`src/rtl/uart_receiver_pkg.sv`:
```
// Shared UART definitions: receiver FSM state encoding and the default
// oversampling ratio. The transmitter side imports the same package so both
// ends agree on the tick rate.
package uart_receiver_pkg;

    // Default number of tick pulses per bit period.
    localparam int unsigned UART_OVERSAMPLE_DEFAULT = 16;

    // Receiver frame-tracking states.
    typedef enum logic [2:0] {
        ST_IDLE  = 3'd0,
        ST_START = 3'd1,
        ST_DATA  = 3'd2,
        ST_STOP  = 3'd3,
        ST_BREAK = 3'd4
    } uart_rx_state_e;

endpackage

```
`src/rtl/uart_receiver_rx_sync.sv`:
```
// rx_sync: two-flop synchronizer for the asynchronous serial line.
// Both flops reset to 1 so an idle (high) line never looks like a start bit
// while reset is being released.
//   clk   - system clock
//   rst_n - asynchronous active-low reset
//   d_i   - asynchronous input
//   q_o   - synchronized output
module rx_sync
    import uart_receiver_pkg::*;
(
    input  logic clk,
    input  logic rst_n,
    input  logic d_i,
    output logic q_o
);

    logic [1:0] sync_q;

    // Shift the raw line through two flops to settle metastability.
    always_ff @(posedge clk or negedge rst_n) begin
        if (!rst_n) begin
            sync_q <= 2'b11;
        end else begin
            sync_q <= {sync_q[0], d_i};
        end
    end

    assign q_o = sync_q[1];

endmodule

```
`src/rtl/uart_receiver.sv`:
```
// uart_receiver: 8N1 UART receiver with oversampled start/data/stop
// sampling, frame-error detection and break handling.
//   clk        - system clock
//   rst_n      - asynchronous active-low reset
//   tick       - one-clk oversample enable, OVERSAMPLE x baud
//   RxD        - asynchronous serial input, idle high, LSB first
//   RxD_Data   - last correctly framed byte
//   data_ready - one-clk pulse when RxD_Data is updated
//   frame_err  - one-clk pulse when the stop bit is sampled low
//   busy       - high while a frame (or break) is in progress
module uart_receiver
    import uart_receiver_pkg::*;
#(
    parameter int unsigned OVERSAMPLE = UART_OVERSAMPLE_DEFAULT
) (
    input  logic       clk,
    input  logic       rst_n,
    input  logic       tick,
    input  logic       RxD,
    output logic [7:0] RxD_Data,
    output logic       data_ready,
    output logic       frame_err,
    output logic       busy
);

    localparam int unsigned      CNT_W    = $clog2(OVERSAMPLE);
    localparam logic [CNT_W-1:0] CNT_ZERO = {CNT_W{1'b0}};
    localparam logic [CNT_W-1:0] CNT_ONE  = CNT_W'(1);
    localparam logic [CNT_W-1:0] CNT_MID  = CNT_W'(OVERSAMPLE / 2 - 1);
    localparam logic [CNT_W-1:0] CNT_LAST = CNT_W'(OVERSAMPLE - 1);

    logic           rx_s;
    uart_rx_state_e state_q, state_d;
    logic [CNT_W-1:0] cnt_q, cnt_d;
    logic [2:0]     bit_q, bit_d;
    logic [7:0]     shift_q, shift_d;
    logic [7:0]     data_q, data_d;
    logic           ready_q, ready_d;
    logic           ferr_q, ferr_d;
    logic           busy_q, busy_d;

    rx_sync u_rx_sync (
        .clk   (clk),
        .rst_n (rst_n),
        .d_i   (RxD),
        .q_o   (rx_s)
    );

    // Next-state logic: everything advances only on tick; pulses default low.
    always_comb begin
        state_d = state_q;
        cnt_d   = cnt_q;
        bit_d   = bit_q;
        shift_d = shift_q;
        data_d  = data_q;
        ready_d = 1'b0;
        ferr_d  = 1'b0;
        if (tick) begin
            case (state_q)
                ST_IDLE: begin
                    if (!rx_s) begin
                        state_d = ST_START;
                        cnt_d   = CNT_ZERO;
                    end else begin
                        state_d = ST_IDLE;
                    end
                end
                ST_START: begin
                    // Re-check the line at the middle of the start bit.
                    if (cnt_q == CNT_MID) begin
                        cnt_d = CNT_ZERO;
                        bit_d = 3'd0;
                        if (!rx_s) begin
                            state_d = ST_DATA;
                        end else begin
                            state_d = ST_IDLE;
                        end
                    end else begin
                        cnt_d = cnt_q + CNT_ONE;
                    end
                end
                ST_DATA: begin
                    // One sample per bit period, shifted in from the top.
                    if (cnt_q == CNT_LAST) begin
                        cnt_d   = CNT_ZERO;
                        shift_d = {rx_s, shift_q[7:1]};
                        if (bit_q == 3'd7) begin
                            state_d = ST_STOP;
                        end else begin
                            bit_d = bit_q + 3'd1;
                        end
                    end else begin
                        cnt_d = cnt_q + CNT_ONE;
                    end
                end
                ST_STOP: begin
                    if (cnt_q == CNT_LAST) begin
                        cnt_d = CNT_ZERO;
                        if (rx_s) begin
                            data_d  = shift_q;
                            ready_d = 1'b1;
                            state_d = ST_IDLE;
                        end else begin
                            ferr_d  = 1'b1;
                            state_d = ST_BREAK;
                        end
                    end else begin
                        cnt_d = cnt_q + CNT_ONE;
                    end
                end
                ST_BREAK: begin
                    // Hold here until the line returns high so a long low
                    // line yields a single frame error.
                    if (rx_s) begin
                        state_d = ST_IDLE;
                    end else begin
                        state_d = ST_BREAK;
                    end
                end
                default: begin
                    state_d = ST_IDLE;
                    cnt_d   = CNT_ZERO;
                    bit_d   = 3'd0;
                end
            endcase
        end else begin
            state_d = state_q;
        end
        busy_d = (state_d != ST_IDLE);
    end

    // State, datapath and registered output update.
    always_ff @(posedge clk or negedge rst_n) begin
        if (!rst_n) begin
            state_q <= ST_IDLE;
            cnt_q   <= CNT_ZERO;
            bit_q   <= 3'd0;
            shift_q <= 8'h00;
            data_q  <= 8'h00;
            ready_q <= 1'b0;
            ferr_q  <= 1'b0;
            busy_q  <= 1'b0;
        end else begin
            state_q <= state_d;
            cnt_q   <= cnt_d;
            bit_q   <= bit_d;
            shift_q <= shift_d;
            data_q  <= data_d;
            ready_q <= ready_d;
            ferr_q  <= ferr_d;
            busy_q  <= busy_d;
        end
    end

    assign RxD_Data   = data_q;
    assign data_ready = ready_q;
    assign frame_err  = ferr_q;
    assign busy       = busy_q;

endmodule

```
`config.mk`:
```
export PLATFORM = asap7
export DESIGN_NAME = uart_receiver
export DESIGN_NICKNAME = d
export VERILOG_FILES = /design/src/rtl/uart_receiver_pkg.sv /design/src/rtl/uart_receiver_rx_sync.sv /design/src/rtl/uart_receiver.sv
export SDC_FILE = /design/constraint.sdc
export NUM_CORES = 1
export LEC_CHECK = 0
export BUFFER_PORTS_ARGS = -buffer_cell BUFx4_ASAP7_75t_R
export CAP_MARGIN = 20
export CORE_AREA = 1.2 1.2 10.1 10.3
export CORNER = BC
export DETAILED_ROUTE_END_ITERATION = 7
export DIE_AREA = 0 0 11.3 11.5
export PLACE_DENSITY = 0.51
export SYNTH_ARGS = -nofsm -noshare
export SYNTH_HDL_FRONTEND = slang
export SYNTH_HIERARCHICAL = 1
export SYNTH_MINIMUM_KEEP_SIZE = 0
export SYNTH_SLANG_ARGS = --single-unit
```
`constraint.sdc`:
```
# times in ps, capacitances in fF
create_clock -name clk -period 366 [get_ports clk]
set_clock_uncertainty 10 [all_clocks]
set_input_delay 36.6 -clock clk [delete_from_list [all_inputs] [get_ports clk]]
set_output_delay 36.6 -clock clk [all_outputs]
set_load 2 [all_outputs]
```
# After elaboration in Yosys (flattened, before gate mapping)
# Index checks and enable logic that the tools add are counted.
[totals]
regBits = 31
word_cells = 57
out_inout_bits = 11
[classes]
mux = 25
bitwise = 2
n_reduce_logical = 8
addsub = 2
eq_ne = 11
[op_table]
columns = ["op", "n"]
rows = [
  ["2-to-1 mux 3 bit", 9],
  ["case mux 4 bit (4 select lines)", 1],
  ["case mux 3 bit (5 select lines)", 1],
  ["2-to-1 mux 4 bit", 3],
  ["2-to-1 mux 1 bit", 9],
  ["case mux 3 bit (3 select lines)", 1],
  ["inequality test 2 bit (second input constant)", 4],
  ["equality test 3 x 2 -> 1 bit (second input constant)", 2],
  ["equality test 3 bit (second input constant)", 2],
  ["AND reduction 3 bit", 2],
  ["AND reduction 5 bit", 1],
  ["adder 4 x 1 -> 4 bit (second input constant)", 1],
  ["equality test 4 x 3 -> 1 bit (second input constant)", 1],
  ["equality test 4 bit (second input constant)", 1],
  ["AND reduction 4 bit", 1],
  ["adder 3 x 1 -> 3 bit (second input constant)", 1],
  ["equality test 3 x 1 -> 1 bit (second input constant)", 1],
  ["logical NOT 3 bit", 1],
  ["nonzero test 3 bit", 1],
  ["OR reduction 3 bit", 1],
  ["2-to-1 mux 2 bit", 1],
  ["NOT 1 bit", 2],
  ["OR reduction 2 bit", 1],
]

# Depth between registers and ports, before layout
# Gate-level depths: netlist (run 1).
[depth]
word_depth = 6
depth_mapped = 7
depth_no_buf = 6

# Hierarchy
# The synthesis (run 1) kept the hierarchy.
[by_module_without_submodules]
columns = ["module", "cells_each", "area_each_um2", "n_inst"]
rows = [
  ["uart_receiver", 153, 21.914, 1],
  ["rx_sync", 5, 0.948, 1],
]

# Least setup slack after synthesis (run 1)
# Ideal clock, no wire load.
[synth_path]
kind = "flip-flop to flip-flop"
start = "register cnt_q[0]"
end = "register data_q[7], in the netlist RxD_Data[7]"
slack_ps = 168.3
required_ps = 341.3
n_path_buf = 2
period_less_slack_ps = 197.7
stages_incl_launch_ff = 8
setup_ps = 14.7
t_arrival_ps = 173.1
cell_sequence = "DFFASRHQNx1 NOR3x1 AND2x2 AND4x1 BUFx3 BUFx6f NAND2x1 OA21x2"
[synth_between]
elab_chain_len = 2
[synth_lines]
columns = ["item", "line", "rtl"]
rows = [
  ["from (decl)", "uart_receiver.sv:34", "logic [CNT_W-1:0] cnt_q, cnt_d;"],
  ["from (signal assigned)", "uart_receiver.sv:145", "cnt_q <= cnt_d;"],
  ["equality test 4 bit", "uart_receiver.sv:97", "if (cnt_q == CNT_LAST) begin"],
  ["AND reduction 4 bit (no line)", "--", ""],
  ["to (signal assigned)", "uart_receiver.sv:148", "data_q <= data_d;"],
  ["to (decl)", "uart_receiver.sv:37", "logic [7:0] data_q, data_d;"],
]
# No other way between the ends.
# A chain may end at the register's enable or synchronous reset.

# Final worst setup path (run 1)
[layout_path]
start = "register cnt_q[0]"
end = "register data_q[6], in the netlist RxD_Data[6]"
# Same word-level chain as after synthesis.

==> impl_metrics.yaml, run 1 <==
route:
  wl_per_cell_um: 1.40
  wl_m4_um: 26
  wl_m3_um: 177
  viasPerCell: 5.60
  routedLengthm2_um: 159
  drtIter0Drc: 43
  route.detailed.drc: 0
  routed_wl_um: 382
  drtPass1Iterations: 4
  ant_nets: 0
  vias: 1522
logic_synthesis:
  synth_ff_type: "DFFASRHQNx1"
  async_reset_ff_share_pct: 100
  syn-cell-area_um2: 22.9
  synth_cell_types: 28
  synth.yosys.seq_area_share_pct: 51.4
  netlist_instances: 158
  syn_area_per_cell_um2: 0.145
  ys_warn_count: 33
  synth-seq-cells: 31
place:
  post-place-ws_ps: 142
  place_congestion: 0.584
  dpl-instance-area_um2: 27.0
  io_buffer_count: 14
  dp_hpwl_um: 282
timing:
  min_period_ps: 228
  layout_setup_ws_ps: 138
  slew_violations: 0
  tns_ps: 0
  period_share_pct: 62.2
  setup_viol: 0
  fmax_mhz: 4390
  hold_viol: 0
  rsz0062_at_grt: "false"
  worst_pin_slew_ps: 102
  maxSlewHeadroom_pct: 68.0
global_route:
  grt_max_degree: 32
  grt_overflow_total: 0
  grt.total_usage_pct: 3.90
  grt_pass1_vias: 1354
  grt_pass1_wl_um: 659
clock_network:
  clkTransAtPathRegs_ps: 23
  clk_latency_ps: 37
  cts_tree: "built"
  clockRootBuffer: "BUFx2"
  cts_resized: 0
  cts_max_level: 2
  cts_buffers: 5
  clock-sinks: 31
  cts_hold_buf: 2
  cts_setup_buffers: 0
  clock_path_buffers: 2
layout:
  antenna_cells: 0
  drive_above_1_share_pct: 29.1
  fin_nets: 209
  design_area_um2: 28.2
  fillers: 393
  area_growth_pct: 23.4
worst_setup_path:
  path_depth: 4
  cp-end-kind: "register"
  path_max_fanout: 16
  path_class: "register to register"
  cp_slowest_cell: "AND4x1"
  required_ps: 382
  cp_num_buf_inv: 0
  crit_path_start_kind: "register"
  slowest_delay_ps: 64
  cp_top_family: "simple AND/OR/NAND/NOR gates"
  worstPathCellList: "NOR3x1, AND2x2, AND4x1, OA21x2"
  r2r_cells: 4
  worst_ep_arrival_time_ps: 243
pwr:
  switchingPower_uw: 117
  seqPwrFrac_pct: 37.0
  vdd.ir_drop.worst_uv: 2630
  p_per_area_nw_per_um2: 12200
  p_leak_uw: 0.0139
  p_clk_share_pct: 34.6
  intPower_uw: 228
  swShare_pct: 34.0
  comb_power_share_pct: 28.4
die:
  start_util_pct: 29.0
  die_x_um: 11.3
  core-area_um2: 78.9
  chipHeight_um: 11.5
  rows: 33
  dieArea_um2: 130
  pin_count: 15
worst_hold_path:
  worstHoldPathCells: 2
  hold_path_class: "primary input to register"
run_status:
  status: "complete, no violations"
flow_run:
  maxCapViolCount: 0
-- cells in the mapped netlist, types with 3 or more instances --
library cell | n | area [µm²]
AND2x2 | 13 | 1.14
BUFx3 | 3 | 0.262
OR4x1 | 3 | 0.306
NOR2x1 | 3 | 0.262
AO21x1 | 8 | 0.700
DFFASRHQNx1 | 31 | 11.8
OA21x2 | 13 | 1.33
AND3x1 | 7 | 0.612
OR2x2 | 4 | 0.350
INVx1 | 22 | 0.962
AND4x1 | 4 | 0.408
OR3x1 | 5 | 0.437
NAND2x1 | 13 | 1.14
AOI21x1 | 8 | 0.933
-- worst paths after layout --
| check | slack [ps] | to | startpoint |
|---|---|---|---|
| setup reg to reg | 138 | RxD_Data[6] | cnt_q[0] |
| hold / removal | 3 | u_rx_sync/sync_q[0] | RxD |
| setup / recovery | 138 | RxD_Data[6] | cnt_q[0] |
| max in group asynchronous | 302 | u_rx_sync/sync_q[1] | rst_n |
| hold reg to reg | 25 | u_rx_sync/sync_q[1] | u_rx_sync/sync_q[0] |
| min in group asynchronous | 7 | state_q[2] | rst_n |
-- cells in the final DEF, fill, tap and decap left out, types with 2 or more instances in the layout --
cell type,instances
INVx1,22
TIEHIx1,31
AO21x1,8
AND4x1,4
DFFASRHQNx1,31
INVx3,2
OR5x1,2
NAND2x1,13
OR4x1,3
OA21x2,13
OA211x2,2
AOI21x1,8
BUFx12,3
OR2x2,4
BUFx4,14
OAI21x1,2
AND2x2,13
AO32x1,2
OR3x1,5
BUFx2,7
AND5x1,2
AND3x1,7
NOR2x1,3
-- metrics by stage --
| stage | utilization, % | instances | total power [µW] | hold WS (ps) |
|---|---|---|---|---|
| 2_1_floorplan | - | 187 | 210 | 0.808 |
| 3_3_place_gp | 34.2 | 262 | 227 | 24.4 |
| 3_5_place_dp | 34.2 | 262 | 227 | 24.6 |
| 4_1_cts | 35.8 | 272 | 346 | 1.96 |
| 5_1_grt | 35.8 | 272 | 357 | 0.730 |
| 6_report | 35.8 | 272 | 345 | 3.31 |
-- layer usage --
metal | vias to the layer above | global-route usage, % | share of wire [%]
M3 | 71 | 6.97 | 46
M5 | 0 | 1.89 | 5.0
M2 | 839 | 9.17 | 42
M4 | 21 | 1.29 | 6.8
M1 | 591 | - | -
M7 | - | 0 | 0
M6 | 0 | 0 | 0
-- sequential cells by signal, indices dropped and copies added (netlist names) --
register / cells
shift_q: 8
data_ready: 1
RxD_Data: 8
cnt_q: 4
busy: 1
u_rx_sync/sync_q: 2
frame_err: 1
state_q: 3
bit_q: 3
-- kinds of logic after synthesis --
logic type | share of synthesized area (%)
AND/OR/NAND/NOR | 23.1
AO/OA/AOI/OAI | 17.9
flip-flops | 51.4
other | 0.383
buffers and inverters | 7.21
-- layout make-up --
type | count | area [µm²] | share of cell area [%]
repair buffers | 16 | 1.57 | 5.58
inverters | 25 | 1.17 | 4.13
tie cells | 31 | 1.36 | 4.81
multi-input cells | 95 | 9.37 | 33.2
clock buffers | 8 | 1.06 | 3.77
well taps | 66 | 1.92 | 6.82
flip-flops and latches | 31 | 11.8 | 41.7
-- worst reg2reg max path, stage delays in order (launching register included) --
cell	delay (ps)
DFFASRHQNx1	61
NOR3x1	23
AND2x2	26
AND4x1	65
OA21x2	32
-- power groups by stage --
stage          combinational, µW  sequential [µW]  clock (µW)
2_1_floorplan               81.9              129           0
3_3_place_gp                97.2              130           0
3_5_place_dp                96.8              131           0
4_1_cts                     97.7              127         121
5_1_grt                      103              129         125
6_report                    98.1              127         119
Power figures use the tool's default switching activity.
==> run 2: changes to the inputs <==
ABC_AREA = 1   (was not set)
CORE_AREA = 1.2 1.2 10.7 10.9   (was 1.2 1.2 10.1 10.3)
DIE_AREA = 0 0 11.9 12.1   (was 0 0 11.3 11.5)
clock period = 210 ps   (was 366 ps; I/O delays follow)
==> run 2 against run 1 <==
Clock power is 12% lower. Register-to-register slack got worse by 120 ps. Non-clock buffer count is 11 higher. Power is 85% higher. Die area is 11% higher. Via count grew 4.8%. Cell count is 17% higher. Critical path depth grew 3. Wire length grew 8.4%. Critical endpoint is now bit_q[2]. Largest cell class unchanged. Largest power group is now combinational logic.
==> impl_metrics.yaml, run 2 <==
global_route:
  grt.total_usage_pct: 3.76
  grt_pass1_wl_um: 696
  grt_max_degree: 30
  grt_pass1_vias: 1509
  grt_overflow_total: 0
die:
  dieArea_um2: 144
  chipHeight_um: 12.1
  pin_count: 15
  core-area_um2: 89.3
  rows: 35
  start_util_pct: 29.2
  die_x_um: 11.9
worst_hold_path:
  min_from: "tick"
  worstHoldPathCells: 4
  hold_path_class: "primary input to register"
  min_to: "state_q[0]"
route:
  drtPass1Iterations: 2
  wl_per_cell_um: 1.30
  ant_nets: 0
  routed_wl_um: 414
  drtIter0Drc: 29
  wl_m3_um: 198
  route.detailed.drc: 0
  vias: 1595
  routedLengthm2_um: 177
  wl_m4_um: 25
  viasPerCell: 5.02
worst_setup_path:
  timing.rr.start: "state_q[2]"
  worstPathCellList: "NAND2x1, NOR2x1, NAND2x1, OAI21x1, NOR2x2, NAND2x1, NAND2x1"
  r2r_slack_ps: 14
  cp_top_family: "simple AND/OR/NAND/NOR gates"
  timing.critical_path.mode_cell: "NAND2x1"
  path_class: "register to register"
  slowest_delay_ps: 63
  path_max_fanout: 5
  worst_ep_arrival_time_ps: 208
  crit_path_start_kind: "register"
  cp-end-kind: "register"
  cp_slowest_cell: "DFFASRHQNx1"
  cp_num_buf_inv: 0
  r2r_cells: 7
  rr_endpoint: "bit_q[2]"
  required_ps: 222
logic_synthesis:
  async_reset_ff_share_pct: 100
  synth_ff_type: "DFFASRHQNx1"
  synth_top_area_share_pct: 45.1
  ys_warn_count: 33
  syn_area_per_cell_um2: 0.136
  synth.yosys.seq_area_share_pct: 45.1
  yosys-top-cells-area: "DFFASRHQNx1 45%, NAND2x1 13%, NOR2x1 8.1%, INVx1 5.4%, OAI21x1 4.0%"
  post-synth-top-count-cell: "NAND2x1"
  yosysTopAreaCell: "DFFASRHQNx1"
  netlist_top_cells_count: "38 x NAND2x1, 32 x INVx1, 31 x DFFASRHQNx1, 24 x NOR2x1"
  netlist_instances: 192
  synth_cell_types: 29
  synth-seq-cells: 31
  syn-cell-area_um2: 26.0
timing:
  fmax_mhz: 5090
  layout_setup_ws_ps: 13.6
  worst_pin_slew_ps: 95.9
  rsz0062_at_grt: "false"
  whs_ps: 2.58
  min_period_ps: 196
  maxSlewHeadroom_pct: 70.0
  setup_viol: 0
  hold_viol: 0
  period_share_pct: 93.5
  slew_violations: 0
  tns_ps: 0
clock_network:
  clk_latency_ps: 35
  cts_buffers: 5
  cts_max_level: 2
  cts_hold_buf: 6
  cts_tree: "built"
  cts_resized: 0
  cts_setup_buffers: 0
  clock_path_buffers: 2
  clockRootBuffer: "BUFx2"
  clock-sinks: 31
  clkTransAtPathRegs_ps: 18
pwr:
  switchingPower_uw: 278
  p_leak_uw: 0.0152
  p_clk_share_pct: 16.5
  p_per_area_nw_per_um2: 20300
  swShare_pct: 43.7
  intPower_uw: 359
  vdd.ir_drop.worst_uv: 4040
  seqPwrFrac_pct: 41.0
  comb_power_share_pct: 42.5
flow_run:
  maxCapViolCount: 0
layout:
  design_area_um2: 31.4
  area_growth_pct: 20.8
  final_cell_mix: "38 x NAND2x1, 32 x INVx1, 31 x DFFASRHQNx1, 31 x TIEHIx1, 24 x NOR2x1"
  final_common_cell: "NAND2x1"
  antenna_cells: 0
  drive_above_1_share_pct: 22.6
  fin_nets: 253
place:
  io_buffer_count: 14
  post-place-ws_ps: 16.1
  place_congestion: 0.537
  dp_hpwl_um: 312
  dpl-instance-area_um2: 30.5
run_status:
  status: "complete, no violations"
## run 2: worst max path at each step
stage	start	end	cells after the start
after global routing	state_q[2]	bit_q[0]	7
after CTS	state_q[2]	bit_q[0]	7
after global placement	state_q[1]	bit_q[2]	7
final	state_q[2]	bit_q[2]	7
after detailed placement	state_q[2]	bit_q[0]	7
after floorplan	state_q[1]	shift_q[5]	8
## run 2: area by class of cell
cell class / count / area (µm²)
timing repair buffer: 27 / 2.52
tap: 70 / 2.04
inverter: 37 / 1.76
clock buffer: 6 / 0.437
sequential: 31 / 11.8
tie: 31 / 1.36
multi-input combinational: 116 / 11.6
fill: 434 / 57.9
## run 2: through the flow
stage               utilization, %  std cells  total power, µW
floorplan                        -        221              500
global placement              34.2        305              537
detailed placement            34.2        305              537
CTS                           35.1        317              643
global route                  35.2        318              666
finish                        35.2        318              637
## run 2: routing by layer
metal  vias up  global-route usage (%)  share of wire, %
M1         664                       -                 -
M2         879                    8.61                43
M3          42                    7.17                48
M4          10                    1.36               6.0
M5           0                    1.30               2.9
M6           0                       0                 0
M7           -                       0                 0
## run 2: cells by family after synthesis
kind of cell	Yosys count	share of synthesized area, %
flip-flops	31	45.1
XOR/XNOR	1	0.616
AND/OR/NAND/NOR	86	31.7
other	2	0.336
AO/OA/AOI/OAI	29	12.1
buffers and inverters	43	10.1
## run 2: power groups by stage
stage               registers (µW)  logic, µW  clock network (µW)
floorplan                      252        248                   0
detailed placement             267        270                   0
finish                         261        271                 105
CTS                            261        273                 109
global placement               266        271                   0
global route                   263        287                 115
## run 2: worst register-to-register path, delay by kind of cell (launching register included)
family / cells / stage delay [ps]
AOI/OAI and AO/OA: 1 / 21
DFF: 1 / 63
and+or+nand+nor: 6 / 90
==> run 3: changes to the inputs <==
CORE_AREA = 1.2 1.2 11.2 10.4   (was 1.2 1.2 10.7 10.9)
DIE_AREA = 0 0 12.4 11.6   (was 0 0 11.9 12.1)
==> run 3 against run 2 <==
Critical path depth rose by 1. Power rose by 5.6%. First-iteration DRC count rose by 34%. Non-clock buffer count rose by 3. Global-route usage rose by 0.13 points. Sequential share of layout area fell by 0.31 points. Register-to-register slack got worse by 4 ps. Cell area rose by 0.83%. Sequential cell count did not move. Via count rose by 3.3%. Critical path type unchanged. Critical endpoint is now bit_q[0]. Largest power group unchanged.
==> impl_metrics.yaml, run 3 (synthesis gave the netlist of run 2 again) <==
worst_hold_path:
  hold_path_class: "primary input to register"
  worstHoldPathCells: 4
  min_from: "RxD"
  min_to: "u_rx_sync/sync_q[0]"
timing:
  rsz0062_at_grt: "false"
  worst_pin_slew_ps: 97.8
  period_share_pct: 95.2
  layout_setup_ws_ps: 9.99
  slew_violations: 0
  min_period_ps: 200
  fmax_mhz: 5000
  setup_viol: 0
  hold_viol: 0
  tns_ps: 0
  maxSlewHeadroom_pct: 69.4
route:
  ant_nets: 0
  drtIter0Drc: 39
  vias: 1648
  route.detailed.drc: 0
  wl_per_cell_um: 1.33
  routed_wl_um: 425
  viasPerCell: 5.17
  drtPass1Iterations: 2
layout:
  final_cell_mix: "38 x NAND2x1, 32 x INVx1, 31 x DFFASRHQNx1, 31 x TIEHIx1, 24 x NOR2x1"
  antenna_cells: 0
  fin_cells: 319
  drive_above_1_share_pct: 24.1
  fin_util_pct: 35.8
  fillers: 458
  fin_nets: 256
  area_growth_pct: 21.8
  final_common_cell: "NAND2x1"
die:
  dieArea_um2: 144
  rows: 33
  chipHeight_um: 11.6
  start_util_pct: 29.4
  die_x_um: 12.4
  core-area_um2: 88.5
  pin_count: 15
worst_setup_path:
  worst_ep_arrival_time_ps: 214
  timing.rr.start: "state_q[1]"
  required_ps: 224
  cp-end-kind: "register"
  rr_endpoint: "bit_q[0]"
  path_max_fanout: 4
  r2r_slack_ps: 10
  crit_path_start_kind: "register"
  r2r_cells: 8
  path_class: "register to register"
clock_network:
  cts_tree: "built"
  clock_path_buffers: 2
  clkTransAtPathRegs_ps: 24
  cts_resized: 0
  cts_buffers: 5
  clock-sinks: 31
  clk_latency_ps: 38
  clockRootBuffer: "BUFx2"
  cts_max_level: 2
run_status:
  status: "complete, no violations"
place:
  numPlacedInstances: 300
  io_buffer_count: 14
  place_congestion: 0.516
  post-place-ws_ps: 14.7
  dp_hpwl_um: 308
pwr:
  seqPwrFrac_pct: 38.6
  intPower_uw: 375
  vdd.ir_drop.worst_uv: 4060
  comb_power_share_pct: 42.8
  p_total_uw: 673
  switchingPower_uw: 298
  p_per_area_nw_per_um2: 21200
  p_clk_share_pct: 18.6
  swShare_pct: 44.2
  p_leak_uw: 0.0153
global_route:
  grt_max_degree: 30
  grt_pass1_wl_um: 714
  grt.total_usage_pct: 3.89
  grt_overflow_total: 0
  grt_pass1_vias: 1519
flow_run:
  maxCapViolCount: 0
-- run 3: cell count changes in the layout (fill, tap and decap cells not counted) --
cell   change
BUFx2      +2
BUFx3      +1
INVx3      +2
-- run 3: worst max path at each step --
stage	endpoint	start	slack, ps
floorplan	shift_q[5]	state_q[1]	25
global placement	bit_q[0]	state_q[2]	14
detailed placement	bit_q[0]	state_q[2]	15
CTS	bit_q[0]	state_q[1]	10
global route	bit_q[0]	state_q[1]	3
finish	bit_q[0]	state_q[1]	10
-- run 3: area by class of cell --
class | instances | area, µm² | share of cell area (%)
inverter | 37 | 1.76 | 5.56
clock inverter | 2 | 0.146 | 0.460
tie | 31 | 1.36 | 4.28
clock buffer | 6 | 0.437 | 1.38
multi-input combinational | 116 | 11.6 | 36.5
sequential | 31 | 11.8 | 37.1
tap | 66 | 1.92 | 6.07
timing repair buffer | 30 | 2.76 | 8.69
-- run 3: timing repair --
item | 4_1_cts | 5_1_grt
hold endpoints to repair | 34 | 0
setup buffers | 0 | 2
hold buffers | 9 | 0
endpoints found under the setup margin | 0 | 1
-- run 3: worst max-delay path: stages, from the launching register on --
cell         delay, ps
DFFASRHQNx1         66
INVx5               12
NAND2x2             15
NOR2x1              19
NOR2x1              17
NAND2x2             15
NOR2x2              13
NAND2x1              9
NAND2x1              8
-- run 3: per-stage QoR --
step                      hold WS [ps]  area (µm²)
final                             10.8        31.7
after floorplan                  -14.8        27.3
after global placement            17.3        30.3
after global routing              8.60        31.7
after CTS                         9.05        31.5
after detailed placement          17.3        30.3
-- run 3: routing by layer --
| metal | share of wire [%] | vias up | global-route usage [%] | routed length, µm |
|---|---|---|---|---|
| M4 | 5.9 | 11 | 1.23 | 25 |
| M3 | 45 | 55 | 6.90 | 192 |
| M2 | 45 | 910 | 9.53 | 193 |
| M1 | - | 672 | - | - |
| M5 | 3.1 | 0 | 1.53 | 13 |
| M6 | 0 | 0 | 0 | 0 |
| M7 | 0 | - | 0 | 0 |
-- run 3: power by group through the flow --
stage	combinational, µW	clock, µW	sequential, µW
3_5_place_dp	271	0	266
4_1_cts	275	129	260
2_1_floorplan	248	0	252
3_3_place_gp	272	0	265
5_1_grt	304	136	263
6_report	288	125	260
